[config.mk]
export PLATFORM = asap7
export DESIGN_NAME = chunked_serial_adder
export DESIGN_NICKNAME = d
export VERILOG_FILES = /design/src/rtl/chunked_serial_adder.sv
export SDC_FILE = /design/constraint.sdc
export NUM_CORES = 1
export LEC_CHECK = 0
export BUFFER_PORTS_ARGS = -buffer_cell BUFx4_ASAP7_75t_R
export CORE_UTILIZATION = 31
export CORNER = WC
export CTS_BUF_LIST = BUFx8_ASAP7_75t_R
export CTS_CLUSTER_DIAMETER = 25
export DETAILED_ROUTE_END_ITERATION = 10
export PLACE_DENSITY = 0.61
export SLEW_MARGIN = 20
export SYNTH_ARGS = -nofsm -noshare
export SYNTH_HDL_FRONTEND = slang
export SYNTH_SLANG_ARGS = --single-unit
export TNS_END_PERCENT = 20
[constraint.sdc]
# times in ps, capacitances in fF
create_clock -name clk -period 420 [get_ports clk]
set_input_delay 42 -clock clk [delete_from_list [all_inputs] [get_ports clk]]
set_output_delay 42 -clock clk [all_outputs]
set_load 2 [all_outputs]
[src/rtl/chunked_serial_adder.sv]
// chunked_serial_adder: multi-cycle add/subtract that reuses one DIGIT-wide
// adder slice over WIDTH/DIGIT cycles, with a registered inter-digit carry,
// signed-overflow detection and a start/done handshake.
module chunked_serial_adder #(
  parameter int unsigned WIDTH = 32,
  parameter int unsigned DIGIT = 4
) (
  input  logic             clk,
  input  logic             rst_n,
  input  logic             start,
  input  logic             sub,
  input  logic [WIDTH-1:0] x,
  input  logic [WIDTH-1:0] y,
  input  logic             carry_in,
  output logic             busy,
  output logic             done,
  output logic [WIDTH-1:0] sum,
  output logic             carry_out,
  output logic             overflow
);

  localparam int unsigned N    = WIDTH / DIGIT;
  localparam int unsigned CW   = (N > 1) ? $clog2(N) : 1;
  localparam logic [CW-1:0] LAST = CW'(N - 1);

  typedef enum logic {IDLE, RUN} state_t;

  state_t           state;
  logic [WIDTH-1:0] a_sh;       // operand A, consumed from the low digit upward
  logic [WIDTH-1:0] b_sh;       // operand B (already inverted for subtract)
  logic [WIDTH-1:0] part;       // partial sum, filled from the top downward
  logic             a_msb;      // sign bits kept for the overflow check
  logic             b_msb;
  logic             carry_reg;
  logic [CW-1:0]    cnt;
  logic [DIGIT:0]   dig;        // {carry, digit sum} of the current slice
  logic [WIDTH-1:0] next_part;

  // One DIGIT-wide slice plus the partial sum with the new digit shifted in.
  // After N shifts the digit processed first sits at the bottom of the word.
  always_comb begin
    dig       = {1'b0, a_sh[DIGIT-1:0]} + {1'b0, b_sh[DIGIT-1:0]}
              + (DIGIT+1)'(carry_reg);
    next_part = (part >> DIGIT) | (WIDTH'(dig[DIGIT-1:0]) << (WIDTH - DIGIT));
  end

  // Control FSM, datapath registers and registered result outputs.
  always_ff @(posedge clk) begin
    if (!rst_n) begin
      state     <= IDLE;
      cnt       <= '0;
      carry_reg <= 1'b0;
      a_sh      <= '0;
      b_sh      <= '0;
      part      <= '0;
      a_msb     <= 1'b0;
      b_msb     <= 1'b0;
      busy      <= 1'b0;
      done      <= 1'b0;
      sum       <= '0;
      carry_out <= 1'b0;
      overflow  <= 1'b0;
    end else begin
      done <= 1'b0;
      case (state)
        IDLE: begin
          if (start) begin
            a_sh      <= x;
            b_sh      <= sub ? ~y : y;
            carry_reg <= sub ? ~carry_in : carry_in;
            a_msb     <= x[WIDTH-1];
            b_msb     <= sub ? ~y[WIDTH-1] : y[WIDTH-1];
            cnt       <= '0;
            busy      <= 1'b1;
            state     <= RUN;
          end
        end
        RUN: begin
          a_sh      <= a_sh >> DIGIT;
          b_sh      <= b_sh >> DIGIT;
          part      <= next_part;
          carry_reg <= dig[DIGIT];
          cnt       <= cnt + CW'(1);
          if (cnt == LAST) begin
            cnt       <= '0;
            busy      <= 1'b0;
            done      <= 1'b1;
            sum       <= next_part;
            carry_out <= dig[DIGIT];
            overflow  <= (a_msb == b_msb) && (next_part[WIDTH-1] != a_msb);
            state     <= IDLE;
          end
        end
        default: state <= IDLE;
      endcase
    end
  end

endmodule

======== After elaboration in Yosys (flattened, before gate mapping) ========
Index checks and enable logic that the tools add are counted.
operators by class
  add/sub/neg operators ................... 3
  multiply operators ...................... 0
  div/mod/pow operators ................... 0
  $lt $le $gt $ge ......................... 0
  equal/unequal tests ..................... 5
  shift-type cells ........................ 0
  multiplexer cells ....................... 19
  bitwise operators ....................... 5
  reduce and logical (&&, ||, !) cells .... 5
operators with widths
  operator                                        number
  one-hot mux 32 bit (2 select lines)             2
  2-to-1 mux 32 bit                               3
  NOT 32 bit                                      1
  bitwise OR 28 x 32 -> 32 bit                    1
  2-to-1 mux 1 bit                                8
  AND reduction 2 bit                             4
  2-to-1 mux 3 bit                                2
  one-hot mux 1 bit (2 select lines)              3
  one-hot mux 3 bit (2 select lines)              1
  adder 4 x 4 -> 5 bit                            1
  adder 5 x 1 -> 5 bit                            1
  adder 3 x 1 -> 3 bit (second input constant)    1
  equality test 3 bit (second input constant)     1
  NOT 1 bit                                       3
  != test 2 x 1 -> 1 bit (second input constant)  1
  != test 2 bit (second input constant)           1
  equality test 1 bit                             1
  logical AND 1 bit                               1
  != test 1 bit                                   1
storage, ports and cells
  bits in registers ....................... 139
  latch bits .............................. 0
  memory bits (writable) .................. 0
  ROM bits ................................ 0
  bits of input ports ..................... 69
  logic and storage cells ................. 50
  memories kept ........................... 0

======== Depth between registers and ports, before layout ========
Gate-level depths: netlist of the first run.
  word-level depth ........................ 5
  depth in mapped cells ................... 8

======== Least setup slack after synthesis of the first run ========
No wires, ideal clock.
  kind .................................... reg2reg
  start point ............................. reg a_sh[0]
  end point ............................... reg part[30]
  library setup time ...................... 8.5 ps
  arrival ................................. 407.2 ps
  required time ........................... 411.5 ps
  setup slack ............................. 4.3 ps
  stages on the path, launching flop included .. 9
  path through ............................ DFFHQNx1 > INVx1 > FAx1 > INVx1 > FAx1 > XOR2x2 > XNOR2x2 > OA211x2 > BUFx2
between the ends
  word-level cells in the longest chain between the ends .. 3
ends and longest elaborated chain
  what                          RTL line  RTL
  from (decl)                   29        logic [WIDTH-1:0] a_sh;
  from (signal assigned)        79        a_sh <= a_sh >> DIGIT;
  adder 4 x 4 -> 5 bit          42        dig = {1'b0, a_sh[DIGIT-1:0]} + {1'b0, b_sh[DIGIT-1:0]}
  adder 5 x 1 -> 5 bit          43        + (DIGIT+1)'(carry_reg);
  bitwise OR 28 x 32 -> 32 bit  44        next_part = (part >> DIGIT) | (WIDTH'(dig[DIGIT-1:0]) << (WIDTH - DIGIT));
  to (signal assigned)          81        part <= next_part;
  to (decl)                     31        logic [WIDTH-1:0] part;
No other way between the ends.
A chain may end at the register's enable or synchronous reset.

======== Final worst setup path of the first run ========
Ends and elaborated chain as after synthesis.

==> results by stage, run 1 <==
Run status:
- The run finished with clean final reports.

Routing:
- The final layout contains routed wiring with a total length of 1720 um.
- The count of nets left with antenna violations once routing finished came out at 0.
- Detailed routing inserted a total of 5893 vias.
- In the routed design, unresolved DRC markers number 0.
- Dividing the detail-routed wire length by the instance count gives 1.922 um.
- In this run, the number of DRC markers left after iteration 0 of detailed routing was 166.
- The first detailed-routing pass ran for 4 iterations.
- Using the TritonRoute via totals, the vias-per-cell ratio works out to 6.584.

Yosys:
- The commonest cells after synthesis are DFFHQNx1_ASAP7_75t_R, NAND2x1_ASAP7_75t_R, BUFx2_ASAP7_75t_R, OA211x2_ASAP7_75t_R, INVx1_ASAP7_75t_R.
- The share of the synthesized area in the top cell type is 0.4089.
- The share of the yosys chip area belonging to registers is 0.4089.
- Synthesis produced a netlist with a net count of 787.
- The synthesized area per cell is 0.1345 sq um.
- The warning count from the yosys run is 1.
- DFFHQNx1_ASAP7_75t_R is the most common cell in the netlist.
- By area the synthesized netlist is led by DFFHQNx1_ASAP7_75t_R, OA211x2_ASAP7_75t_R, NAND2x1_ASAP7_75t_R.
- For this run, asynchronously set or reset flops after synthesis account for 0.
- The synthesized design contains 135 register bits.
- The most used flip-flop cell after synthesis is DFFHQNx1_ASAP7_75t_R.
- In this run, distinct cell masters in the synthesized netlist total 31.
- The biggest area consumer among synthesized cells is DFFHQNx1_ASAP7_75t_R.
- The cell area that synthesis handed to floorplanning was 96.27 sq um.
- Synthesis produced 716 cells.

Setup path:
- For the worst setup path, the data arrival time is 474 ps.
- STA classifies the critical path startpoint as a flip-flop.
- The capture point of the worst reg-to-reg path is part[30].
- The signal on the critical path passes through INVx1 > FAx1 > INVx1 > FAx1 > XOR2x2 > XNOR2x2 > OA211x2.
- For the worst flop-to-flop path, the logic depth is 7.
- The classification of the worst setup path is flip-flop to flip-flop.
- On the worst path, the slowest cell contributes a delay of 81 ps.
- The kind of end point of the critical path is a flip-flop.
- Across all register-to-register paths, the minimum setup slack is 28 ps.
- The timing startpoint of the critical path is a_sh[0].
- For this design, the slowest cell found on the critical path is DFFHQNx1_ASAP7_75t_R.
- Following the worst setup path forward leads to its endpoint at part[30].
- The peak fanout along the critical path is 2.
- The launch point of the worst reg-to-reg path is a_sh[0].
- The data required time of the critical path is 502 ps.

STA:
- Counting I/O delays and the setup requirement, the final critical path takes 391.6 ps.
- On the final layout, the worst clock skew is 7.559 ps.
- Setup repair after global routing left no endpoint under its margin.
- The headroom to the max-slew limit is 0.2623.
- The number of hold violations in the final report is 0.
- Setup violations remaining at the end of the flow were counted as 0.
- The setup TNS is 0 ps.
- Dividing the final minimum period by the clock period gives 0.9324.
- The final count of pins violating max slew is 0.
- The slack of the critical path is 28.40 ps.
- At the pin with the least slew margin, the transition time is 236.1 ps.
- The maximum clock frequency is 2554 MHz.

Placement:
- The routability congestion estimate is 0.5151.
- The HPWL after detailed placement is 1197 um.
- Port buffering added 104 buffers.
- The post-place setup slack is 31.29 ps.
- The placed standard-cell area is 104.7 sq um.
- The post-placement cell count is 863.

Power:
- The clock network power share is 0.371.
- The internal portion of the total power is 514.6 uW.
- The leakage power is 1297 nW.
- Dividing total power by cell area gives a power density of 6493 nW/um^2.
- The sequential power share is 0.466.
- The proportion of power drawn by combinational gates is 0.163.
- The worst IR drop on VDD is 2.109 mV.
- The fraction of power spent switching nets is 0.2815.
- The reported net switching power is 202.1 uW.

GRT:
- Summed over all layers, the global routing overflow is 0.
- In the global route stage, overall resource usage came out at 0.05520.
- The first global-routing pass estimated 2707 um of wire.
- The largest net degree at the start of global routing is 58.
- The global-route M4 utilization is 0.02211.
- The via count of the first global-routing pass is 5546.
- The global routing stage identified its most utilized layer as M2.
- For this run, global-route usage on M2 was measured as 0.1206.
- For this run, global-route usage on M3 was measured as 0.1067.

Layout:
- The final-stage net count is 825.
- The number of fill cells is 1429.
- The largest registers in the layout are a_sh (32), b_sh (32), sum (32).
- The signed area change from the synthesized netlist to the final layout is 14.86%.
- The fraction of final layout cells with drive strength greater than 1 is 0.4420.
- The number of inserted diodes is 0.
- The number of standard cells in the layout, taps in and fillers out is 895.
- The final instance area is 110.6 sq um.

CTS:
- The post-CTS setup buffer count is 0.
- The H-tree depth is 4.
- Gates resized during post-CTS repair numbered 0.
- The insertion delay of the later-clocked pin in the worst-skew pair is 93 ps.
- The clock passes through at most 2 buffers.
- The tree is rooted in a BUFx8_ASAP7_75t_R.
- The clock tree from TritonCTS is done.
- The number of sinks handled by clock tree synthesis is 135.
- After clock tree synthesis, the clock-pin slew on the worst setup and hold paths is 26 ps.
- The number of hold buffers added after CTS was 0.
- The number of buffers inserted during clock tree synthesis is 17.

Hold path:
- In this run the worst hold path is classified as primary input to flip-flop.

Floorplan:
- For this configuration, the core starts out at a cell density of 0.3175.
- After floorplanning, the core was sized to cover 303.3 sq um.
- The number of standard-cell rows in the floorplan is 64.
- The die outline width is 19.62 um.
- The floorplan step defined a die boundary enclosing 385.0 sq um.
- For this design the top-level I/O count stands at 105.
- In this run the vertical extent of the chip is 19.62 um.

Flow run:
- The reported max-cap violation count is 0.
## through the flow
stage	hold WS, ps	power [mW]	utilization
2_1_floorplan	74.40	0.4471	-
3_3_place_gp	78.22	0.4623	0.3451
3_5_place_dp	77.93	0.4625	0.3451
4_1_cts	10.75	0.7239	0.3646
5_1_grt	7.297	0.7396	0.3646
6_report	12.86	0.7180	0.3646
## power groups by stage
| stage | Clock, mW | Combinational (mW) | Sequential (mW) |
|---|---|---|---|
| 2_1_floorplan | 0 | 0.104 | 0.343 |
| 3_3_place_gp | 0 | 0.118 | 0.345 |
| 3_5_place_dp | 0 | 0.118 | 0.345 |
| 4_1_cts | 0.271 | 0.118 | 0.335 |
| 5_1_grt | 0.280 | 0.124 | 0.335 |
| 6_report | 0.266 | 0.117 | 0.334 |
## kinds of logic after synthesis
group / synth area share
simple gates: 0.1386
flops: 0.4089
xor+xnor: 0.06164
compound gates: 0.2573
fa+ha+maj: 0.008330
buf+inv: 0.1252
## how the worst min path moves through the flow
stage / depth (start not counted) / end / slack [ps] / startpoint
after floorplan: 1 / carry_out / 74 / carry_out
after global placement: 1 / sum[2] / 78 / part[6]
after detailed placement: 1 / carry_out / 78 / carry_out
after CTS: 2 / a_msb / 11 / x[31]
after global routing: 2 / a_msb / 7 / x[31]
final: 2 / a_msb / 13 / x[31]
## per-layer routing
| metal | wire length (um) | up-vias |
|---|---|---|
| M6 | 0 | 0 |
| M3 | 819 | 225 |
| M2 | 705 | 3188 |
| M7 | 0 | - |
| M5 | 75 | 4 |
| M4 | 119 | 66 |
| M1 | - | 2410 |
## area by class of cell
class                      instances  area, sq um  area share
multi-input combinational        389        44.85      0.4056
sequential                       135        39.40      0.3563
timing repair buffer             128        12.95      0.1171
inverter                          83        3.732     0.03376
tap                              128        3.732     0.03376
clock buffer                      17        2.974     0.02690
clock inverter                    15        2.945     0.02663
## worst max-delay path, delay by kind of cell, from the launching register on
family	cells	cell delay [ps]
DFF	1	81
xor gates and xnor gates	2	103
adders and majority gates	2	94
buffers and inverters	2	54
AOI/OAI and AO/OA	1	48
## layout by cell type (no fill, tap or decap), types with 15 or more instances in the layout
| master | n |
|---|---|
| XNOR2x2_ASAP7_75t_R | 31 |
| OA21x2_ASAP7_75t_R | 20 |
| INVx1_ASAP7_75t_R | 79 |
| AO22x2_ASAP7_75t_R | 19 |
| NAND2x1_ASAP7_75t_R | 114 |
| BUFx4_ASAP7_75t_R | 103 |
| NOR2x1_ASAP7_75t_R | 15 |
| DFFHQNx1_ASAP7_75t_R | 134 |
| AOI211x1_ASAP7_75t_R | 29 |
| AO21x1_ASAP7_75t_R | 23 |
| OA211x2_ASAP7_75t_R | 89 |
| BUFx8_ASAP7_75t_R | 17 |
No activity file was read; power rests on OpenSTA's default activity.
==> run 2, diff against run 1 <==
CELL_PAD_IN_SITES_DETAIL_PLACEMENT = 1   (was not set)
CELL_PAD_IN_SITES_GLOBAL_PLACEMENT = 1   (was not set)
PLACE_DENSITY = 0.71   (was 0.61)
==> results by stage, run 2 (same netlist as run 1, synthesis figures left out) <==
Power:
- The fraction of power spent switching nets was 0.2877 (+0.006164).
- The power density relative to cell area was 6573 nW/um^2 (+1.2%).
- The reported net switching power is 208.8 uW (+3.3%).
- The worst IR drop on VDD was 2.068 mV (-2.0%).
- The leakage power came to 1290 nW (-0.55%).
- The cell-internal power is 515.8 uW (+0.24%).
- The proportion of power drawn by combinational gates is 0.159 (-0.004).
- The total power is 725.9 uW (+1.1%).
- The sequential power share was 0.460 (-0.006).
- The clock network power share came to 0.380 (+0.009).

STA:
- Setup repair after global routing left no endpoint under its margin.
- The number of hold violations in the final report is 0 (unchanged).
- The slew of the pin with the lowest slew margin was 237.5 ps (+1.435 ps).
- The setup TNS is 0 ps (unchanged).
- The final count of pins violating max slew is 0 (unchanged).
- The maximum clock frequency is 2575 MHz (+0.82%).
- The time the final worst path needs with I/O delays and setup is 388.4 ps (-3.203 ps).
- The headroom to the max-slew limit is 0.2578 (-0.004486).
- The setup violation total in the final timing report is 0 (unchanged).
- The setup skew after layout is 6.951 ps (-0.6076 ps).
- The final period utilization came to 0.9248 (-0.007627).

GRT:
- The largest net degree at the start of global routing is 46 (-21%).
- The first-pass GRT wire length was 2814 um (+4.0%).
- The leftover overflow at the end of global routing is 0 (unchanged).
- The via count of the first global-routing pass was 5749 (+3.7%).
- The total global-route track usage was 0.05727 (+0.002070).

Placement:
- The routability congestion estimate was 0.5124 (-0.52%).
- The placed standard-cell area came to 104.0 sq um (-0.60%).
- The port buffer count is 104 (unchanged).
- The HPWL after detailed placement is 1238 um (+3.4%).

Setup path:
- The data required time of the critical path came to 504 ps (+2 ps).
- In this run the worst setup path terminates at part[30].
- The worst setup path is captured at a flip-flop.
- The capture point of the worst reg-to-reg path is part[30].
- The slack of the worst reg-to-reg path was 32 ps (+3 ps).
- The launch point of the worst reg-to-reg path is b_sh[0].
- The worst setup path is launched from a flip-flop.
- The depth of the worst register-to-register path is 7 (unchanged).
- The critical path is of the flip-flop to flip-flop type.
- The peak fanout along the critical path was 2 (unchanged).
- The timing startpoint of the critical path is b_sh[0].
- The data arrival time of the critical path is 472 ps (about the same).

CTS:
- The H-tree depth was 4 (unchanged).
- The hold-fix buffer count after cts was 0 (unchanged).
- The quantity of gates resized following cts is 0 (unchanged).
- The number of buffers inserted during clock tree synthesis is 17 (unchanged).
- The maximum number of buffers from clock root to sink is 2 (unchanged).
- The post-CTS clock slew at the launch and capture registers of the worst setup and hold paths came to 28 ps (+2 ps).
- The number of sinks handled by clock tree synthesis is 135 (unchanged).
- The post-CTS setup buffer count was 0 (unchanged).
- The insertion delay of the later-clocked pin in the worst-skew pair came to 93 ps (about the same).
- The clock tree from TritonCTS is done.
- The cell chosen for the clock root is BUFx8_ASAP7_75t_R.

Floorplan:
- The number of standard-cell rows in the floorplan is 64 (unchanged).
- The initial standard-cell utilization of the core came to 0.3175 (unchanged).
- The overall die height is 19.62 um (unchanged).
- The overall die area is 385.0 sq um (unchanged).
- The die outline width is 19.62 um (unchanged).
- The top-level I/O count is 105 (unchanged).
- The placeable core region is 303.3 sq um (unchanged).

Routing:
- The number of DRC markers in iteration 0 is 167 (+0.60%).
- The mean routed wirelength per cell is 1.974 um (+2.7%).
- The total length of routed wires is 1753 um (+1.9%).
- The via count of the routed design is 5821 (-1.2%).
- The DRC violation count after routing is 0 (unchanged).
- The number of nets still failing antenna checks after routing was 0 (unchanged).
- The number of vias per cell is 6.555 (-0.44%).
- The number of optimization iterations in the first detailed-route pass is 4 (unchanged).

Layout:
- The most common library cell in the layout ignoring fill and taps is DFFHQNx1_ASAP7_75t_R.
- The final-stage net count is 818 (-0.85%).
- The fraction of final layout cells with drive strength greater than 1 is 0.4368 (-0.005140).
- In the layout the commonest cells are DFFHQNx1_ASAP7_75t_R, NAND2x1_ASAP7_75t_R, BUFx4_ASAP7_75t_R.
- Relative to the synthesized area, the layout overhead comes to 14.72%.
- The final instance area was 110.4 sq um (-0.12%).
- The number of fill cells is 1671 (+17%).
- In the final layout, the registers with the most flip-flops are a_sh (32), b_sh (32), sum (32).
- The number of inserted diodes is 0 (unchanged).

Hold path:
- The worst hold path begins at x[30].
- The classification of the worst-slack hold path is primary input to flip-flop.

Flow run:
- The reported max-cap violation count is 0 (unchanged).

Run status:
- The run finished with clean final reports.
-- run 2: cell count changes in the layout (fill, tap and decap cells not counted) --
cell,change
CKINVDCx6p67_ASAP7_75t_R,-3
BUFx5_ASAP7_75t_R,+3
INVx3_ASAP7_75t_R,-1
CKINVDCx5p33_ASAP7_75t_R,+1
INVx5_ASAP7_75t_R,-3
INVx6_ASAP7_75t_R,+2
BUFx3_ASAP7_75t_R,-2
CKINVDCx8_ASAP7_75t_R,+3
BUFx6f_ASAP7_75t_R,-3
BUFx2_ASAP7_75t_R,-5
CKINVDCx9p33_ASAP7_75t_R,+1
-- run 2: stage by stage --
step	instances	utilization	hold WS (ps)	worst slack, ps
after global placement	856	0.3430	76.88	36.17
after detailed placement	856	0.3430	78.77	30.00
after global routing	888	0.3642	9.140	12.12
after CTS	888	0.3642	12.60	31.20
after floorplan	716	-	74.40	4.331
final	888	0.3642	14.78	31.60
-- run 2: power by group through the flow --
| stage | registers (mW) | logic [mW] | clock network [mW] |
|---|---|---|---|
| floorplan | 0.343 | 0.104 | 0 |
| global placement | 0.345 | 0.116 | 0 |
| detailed placement | 0.345 | 0.117 | 0 |
| CTS | 0.335 | 0.117 | 0.281 |
| global route | 0.335 | 0.123 | 0.291 |
| finish | 0.334 | 0.116 | 0.276 |
-- run 2: metal layers --
layer,global-route usage,vias to the layer above,routed length (um),part of all wire
M6,0,0,0,0
M4,0.02049,74,99,0.056
M1,-,2396,-,-
M2,0.1234,3148,721,0.41
M7,0,-,0,0
M3,0.1139,203,855,0.49
M5,0.02160,0,77,0.044
-- run 2: worst min-delay path by stage --
stage	to	slack, ps	cells after the start
floorplan	carry_out	74	1
global placement	sum[31]	77	1
detailed placement	sum[0]	79	1
CTS	a_sh[30]	13	3
global route	a_sh[29]	9	3
finish	a_sh[30]	15	3
-- run 2: worst max-delay path, stage by stage (launching register included) --
cell                  delay, ps
DFFHQNx1_ASAP7_75t_R         77
INVx1_ASAP7_75t_R            31
FAx1_ASAP7_75t_R             40
INVx1_ASAP7_75t_R            28
FAx1_ASAP7_75t_R             40
XOR2x2_ASAP7_75t_R           62
XNOR2x2_ASAP7_75t_R          54
OA211x2_ASAP7_75t_R          48
-- run 2: final cells by class --
type	instances	area, sq um	area share
Multi-Input combinational cell	389	44.85	0.4061
Sequential cell	135	39.40	0.3567
Timing Repair Buffer	121	12.32	0.1116
Inverter	83	3.732	0.03380
Tap cell	128	3.732	0.03380
Clock inverter	15	3.441	0.03115
Clock buffer	17	2.974	0.02693
==> run 3, diff against run 2 <==
CTS_CLUSTER_DIAMETER = 10   (was 25)
RECOVER_POWER = 50   (was not set)
==> results by stage, run 3 (same netlist as run 1, synthesis figures left out) <==
Setup path:
- STA classifies the critical path startpoint as a flip-flop.
- The depth of the worst register-to-register path is 7 (unchanged).
- The worst setup path is captured at a flip-flop.
- The slack of the worst reg-to-reg path came to 32 ps (about the same).
- The count of buffering cells on the critical path with inverters included is 2 (unchanged).
- For this design, the slowest cell found on the critical path is DFFHQNx1_ASAP7_75t_R.
- The signal on the critical path passes through INVx1 > FAx1 > INVx1 > FAx1 > XOR2x2 > XNOR2x2 > OA211x2.
- The peak fanout along the critical path was 2 (unchanged).
- The startpoint identified for the worst register-to-register timing path is b_sh[0].
- On the critical path the largest part of the delay comes from XOR/XNOR gates.
- The data required time of the critical path is 504 ps (about the same).
- The classification of the worst setup path is flip-flop to flip-flop.
- In this run the critical register-to-register path is captured at part[30].
- The logic depth of the worst path, buffers included is 7 (unchanged).
- The data arrival time of the critical path is 472 ps (about the same).
- The largest stage delay on the critical path is 77 ps (about the same).

Layout:
- The number of standard cells in the layout, taps in and fillers out is 888 (unchanged).
- In the layout the commonest cells are DFFHQNx1_ASAP7_75t_R, NAND2x1_ASAP7_75t_R, BUFx4_ASAP7_75t_R.
- The fraction of final layout cells with drive strength greater than 1 came to 0.4342 (-0.002632).
- The final instance area was 110.3 sq um (about the same).
- The signed area change from the synthesized netlist to the final layout is 14.61% (about the same).
- The most common library cell in the layout ignoring fill and taps is DFFHQNx1_ASAP7_75t_R.
- The number of inserted diodes is 0 (unchanged).
- The final-stage net count was 818 (unchanged).
- The largest registers in the layout are a_sh (32), b_sh (32), sum (32).

Hold path:
- The path with the worst hold slack has its endpoint at a_sh[30].
- The startpoint identified for the worst hold timing path is x[30].
- The tightest min-delay check is of the primary input to flip-flop type.
- The number of cells traversed by the worst hold path is 3 (unchanged).

Floorplan:
- The overall die area came to 385.0 sq um (unchanged).
- The initial standard-cell utilization of the core was 0.3175 (unchanged).
- The overall die height came to 19.62 um (unchanged).
- The placeable core region is 303.3 sq um (unchanged).
- The number of standard-cell rows in the floorplan came to 64 (unchanged).
- The top-level I/O count is 105 (unchanged).
- The die outline width is 19.62 um (unchanged).

Placement:
- The post-placement cell count came to 856 (unchanged).
- The port buffer count is 104 (unchanged).
- The HPWL after detailed placement came to 1238 um (unchanged).
- The routability congestion estimate is 0.5124 (unchanged).
- The placed standard-cell area came to 104.0 sq um (unchanged).

CTS:
- Clock tree synthesis selected as its root buffer the cell BUFx8_ASAP7_75t_R.
- The post-CTS clock slew at the launch and capture registers of the worst setup and hold paths is 28 ps (about the same).
- The insertion delay of the later-clocked pin in the worst-skew pair is 93 ps (about the same).
- The post-CTS setup buffer count came to 0 (unchanged).
- TritonCTS built the clock tree.
- The H-tree depth is 4 (unchanged).
- The hold-fix buffer count after cts was 0 (unchanged).
- The number of sinks handled by clock tree synthesis is 135 (unchanged).
- The number of buffers inserted during clock tree synthesis is 17 (unchanged).
- The maximum number of buffers from clock root to sink came to 2 (unchanged).
- The quantity of gates resized following cts is 0 (unchanged).

Routing:
- The number of optimization iterations in the first detailed-route pass is 4 (unchanged).
- The number of nets still failing antenna checks after routing came to 0 (unchanged).
- The M4 wire length is 98 um (-1.0%).
- The mean routed wirelength per cell is 1.971 um (-0.17%).
- The M2 layer wirelength in the final routing is 720 um (-0.14%).
- The via count of the routed design is 5814 (-0.12%).
- The DRC violation count after routing is 0 (unchanged).
- The number of DRC markers in iteration 0 is 170 (+1.8%).
- The routed length on M3 came to 854 um (-0.12%).
- The total length of routed wires is 1750 um (-0.17%).
- The number of vias per cell was 6.547 (-0.12%).

STA:
- The setup TNS is 0 ps (unchanged).
- The slew of the pin with the lowest slew margin is 239.0 ps (+1.537 ps).
- The setup violation total in the final timing report is 0 (unchanged).
- The number of hold violations in the final report is 0 (unchanged).
- The time the final worst path needs with I/O delays and setup is 388.4 ps (+0.01440 ps).
- The headroom to the max-slew limit is 0.2530 (-0.004804).
- The setup skew after layout is 7.006 ps (+0.05465 ps).
- The maximum clock frequency was 2575 MHz (about the same).
- The final period utilization was 0.9248 (about the same).
- Setup repair after global routing left no endpoint under its margin.
- The final count of pins violating max slew was 0 (unchanged).

Power:
- The total power is 725.6 uW (about the same).
- The worst IR drop on VDD is 2.067 mV (about the same).
- The leakage power was 1287 nW (-0.17%).
- The power density relative to cell area was 6576 nW/um^2 (about the same).

GRT:
- The total global-route track usage is 0.05727 (unchanged).
- The first-pass GRT wire length is 2814 um (unchanged).
- The leftover overflow at the end of global routing came to 0 (unchanged).
- The largest net degree at the start of global routing is 46 (unchanged).
- The via count of the first global-routing pass is 5749 (unchanged).

Run status:
- The run finished with clean final reports.

Flow run:
- The reported max-cap violation count is 0 (unchanged).
## run 3: cell count changes in the layout (fill, tap and decap cells not counted)
cell,change
NAND2x1_ASAP7_75t_R,+1
INVx1_ASAP7_75t_R,+1
INVx4_ASAP7_75t_R,-1
NAND2x2_ASAP7_75t_R,-1
## run 3: how the worst max path moves through the flow
stage                     startpoint         to
after detailed placement     b_sh[0]  carry_reg
after floorplan              a_sh[0]   part[30]
final                        b_sh[0]   part[30]
after global placement       b_sh[0]  carry_reg
after CTS                    b_sh[0]   part[30]
after global routing         a_sh[0]   part[30]
## run 3: power breakdown
group / leakage [nW] / internal, mW / switching (mW)
Combinational: 830 / 0.0635 / 0.0512
Sequential: 368 / 0.322 / 0.0119
Clock: 89.4 / 0.130 / 0.146
## run 3: cell type report
cell class / count / area [sq um]
well taps: 128 / 3.732
fillers: 1673 / 192.9
repair buffers: 121 / 12.32
clock buffers: 17 / 2.974
multi-input cells: 389 / 44.79
flip-flops and latches: 135 / 39.40
inverters: 83 / 3.689
clock inverters: 15 / 3.441
## run 3: through the flow
step,worst slack (ps),hold slack [ps],utilization
floorplan,4.331,74.40,-
finish,31.59,14.80,0.3638
detailed placement,30.00,78.77,0.3430
global route,12.12,9.140,0.3638
CTS,31.20,12.60,0.3642
global placement,36.17,76.88,0.3430
## run 3: routing by layer
metal,vias to the layer above,global-route usage,share of wire
M4,73,0.02049,0.056
M2,3146,0.1234,0.41
M5,0,0.02160,0.044
M7,-,0,0
M1,2396,-,-
M3,199,0.1139,0.49
M6,0,0,0
## run 3: worst reg2reg max path: stages, from the launching register on
cell	delay (ps)
DFFHQNx1_ASAP7_75t_R	77
INVx1_ASAP7_75t_R	31
FAx1_ASAP7_75t_R	40
INVx1_ASAP7_75t_R	28
FAx1_ASAP7_75t_R	40
XOR2x2_ASAP7_75t_R	62
XNOR2x2_ASAP7_75t_R	54
OA211x2_ASAP7_75t_R	48
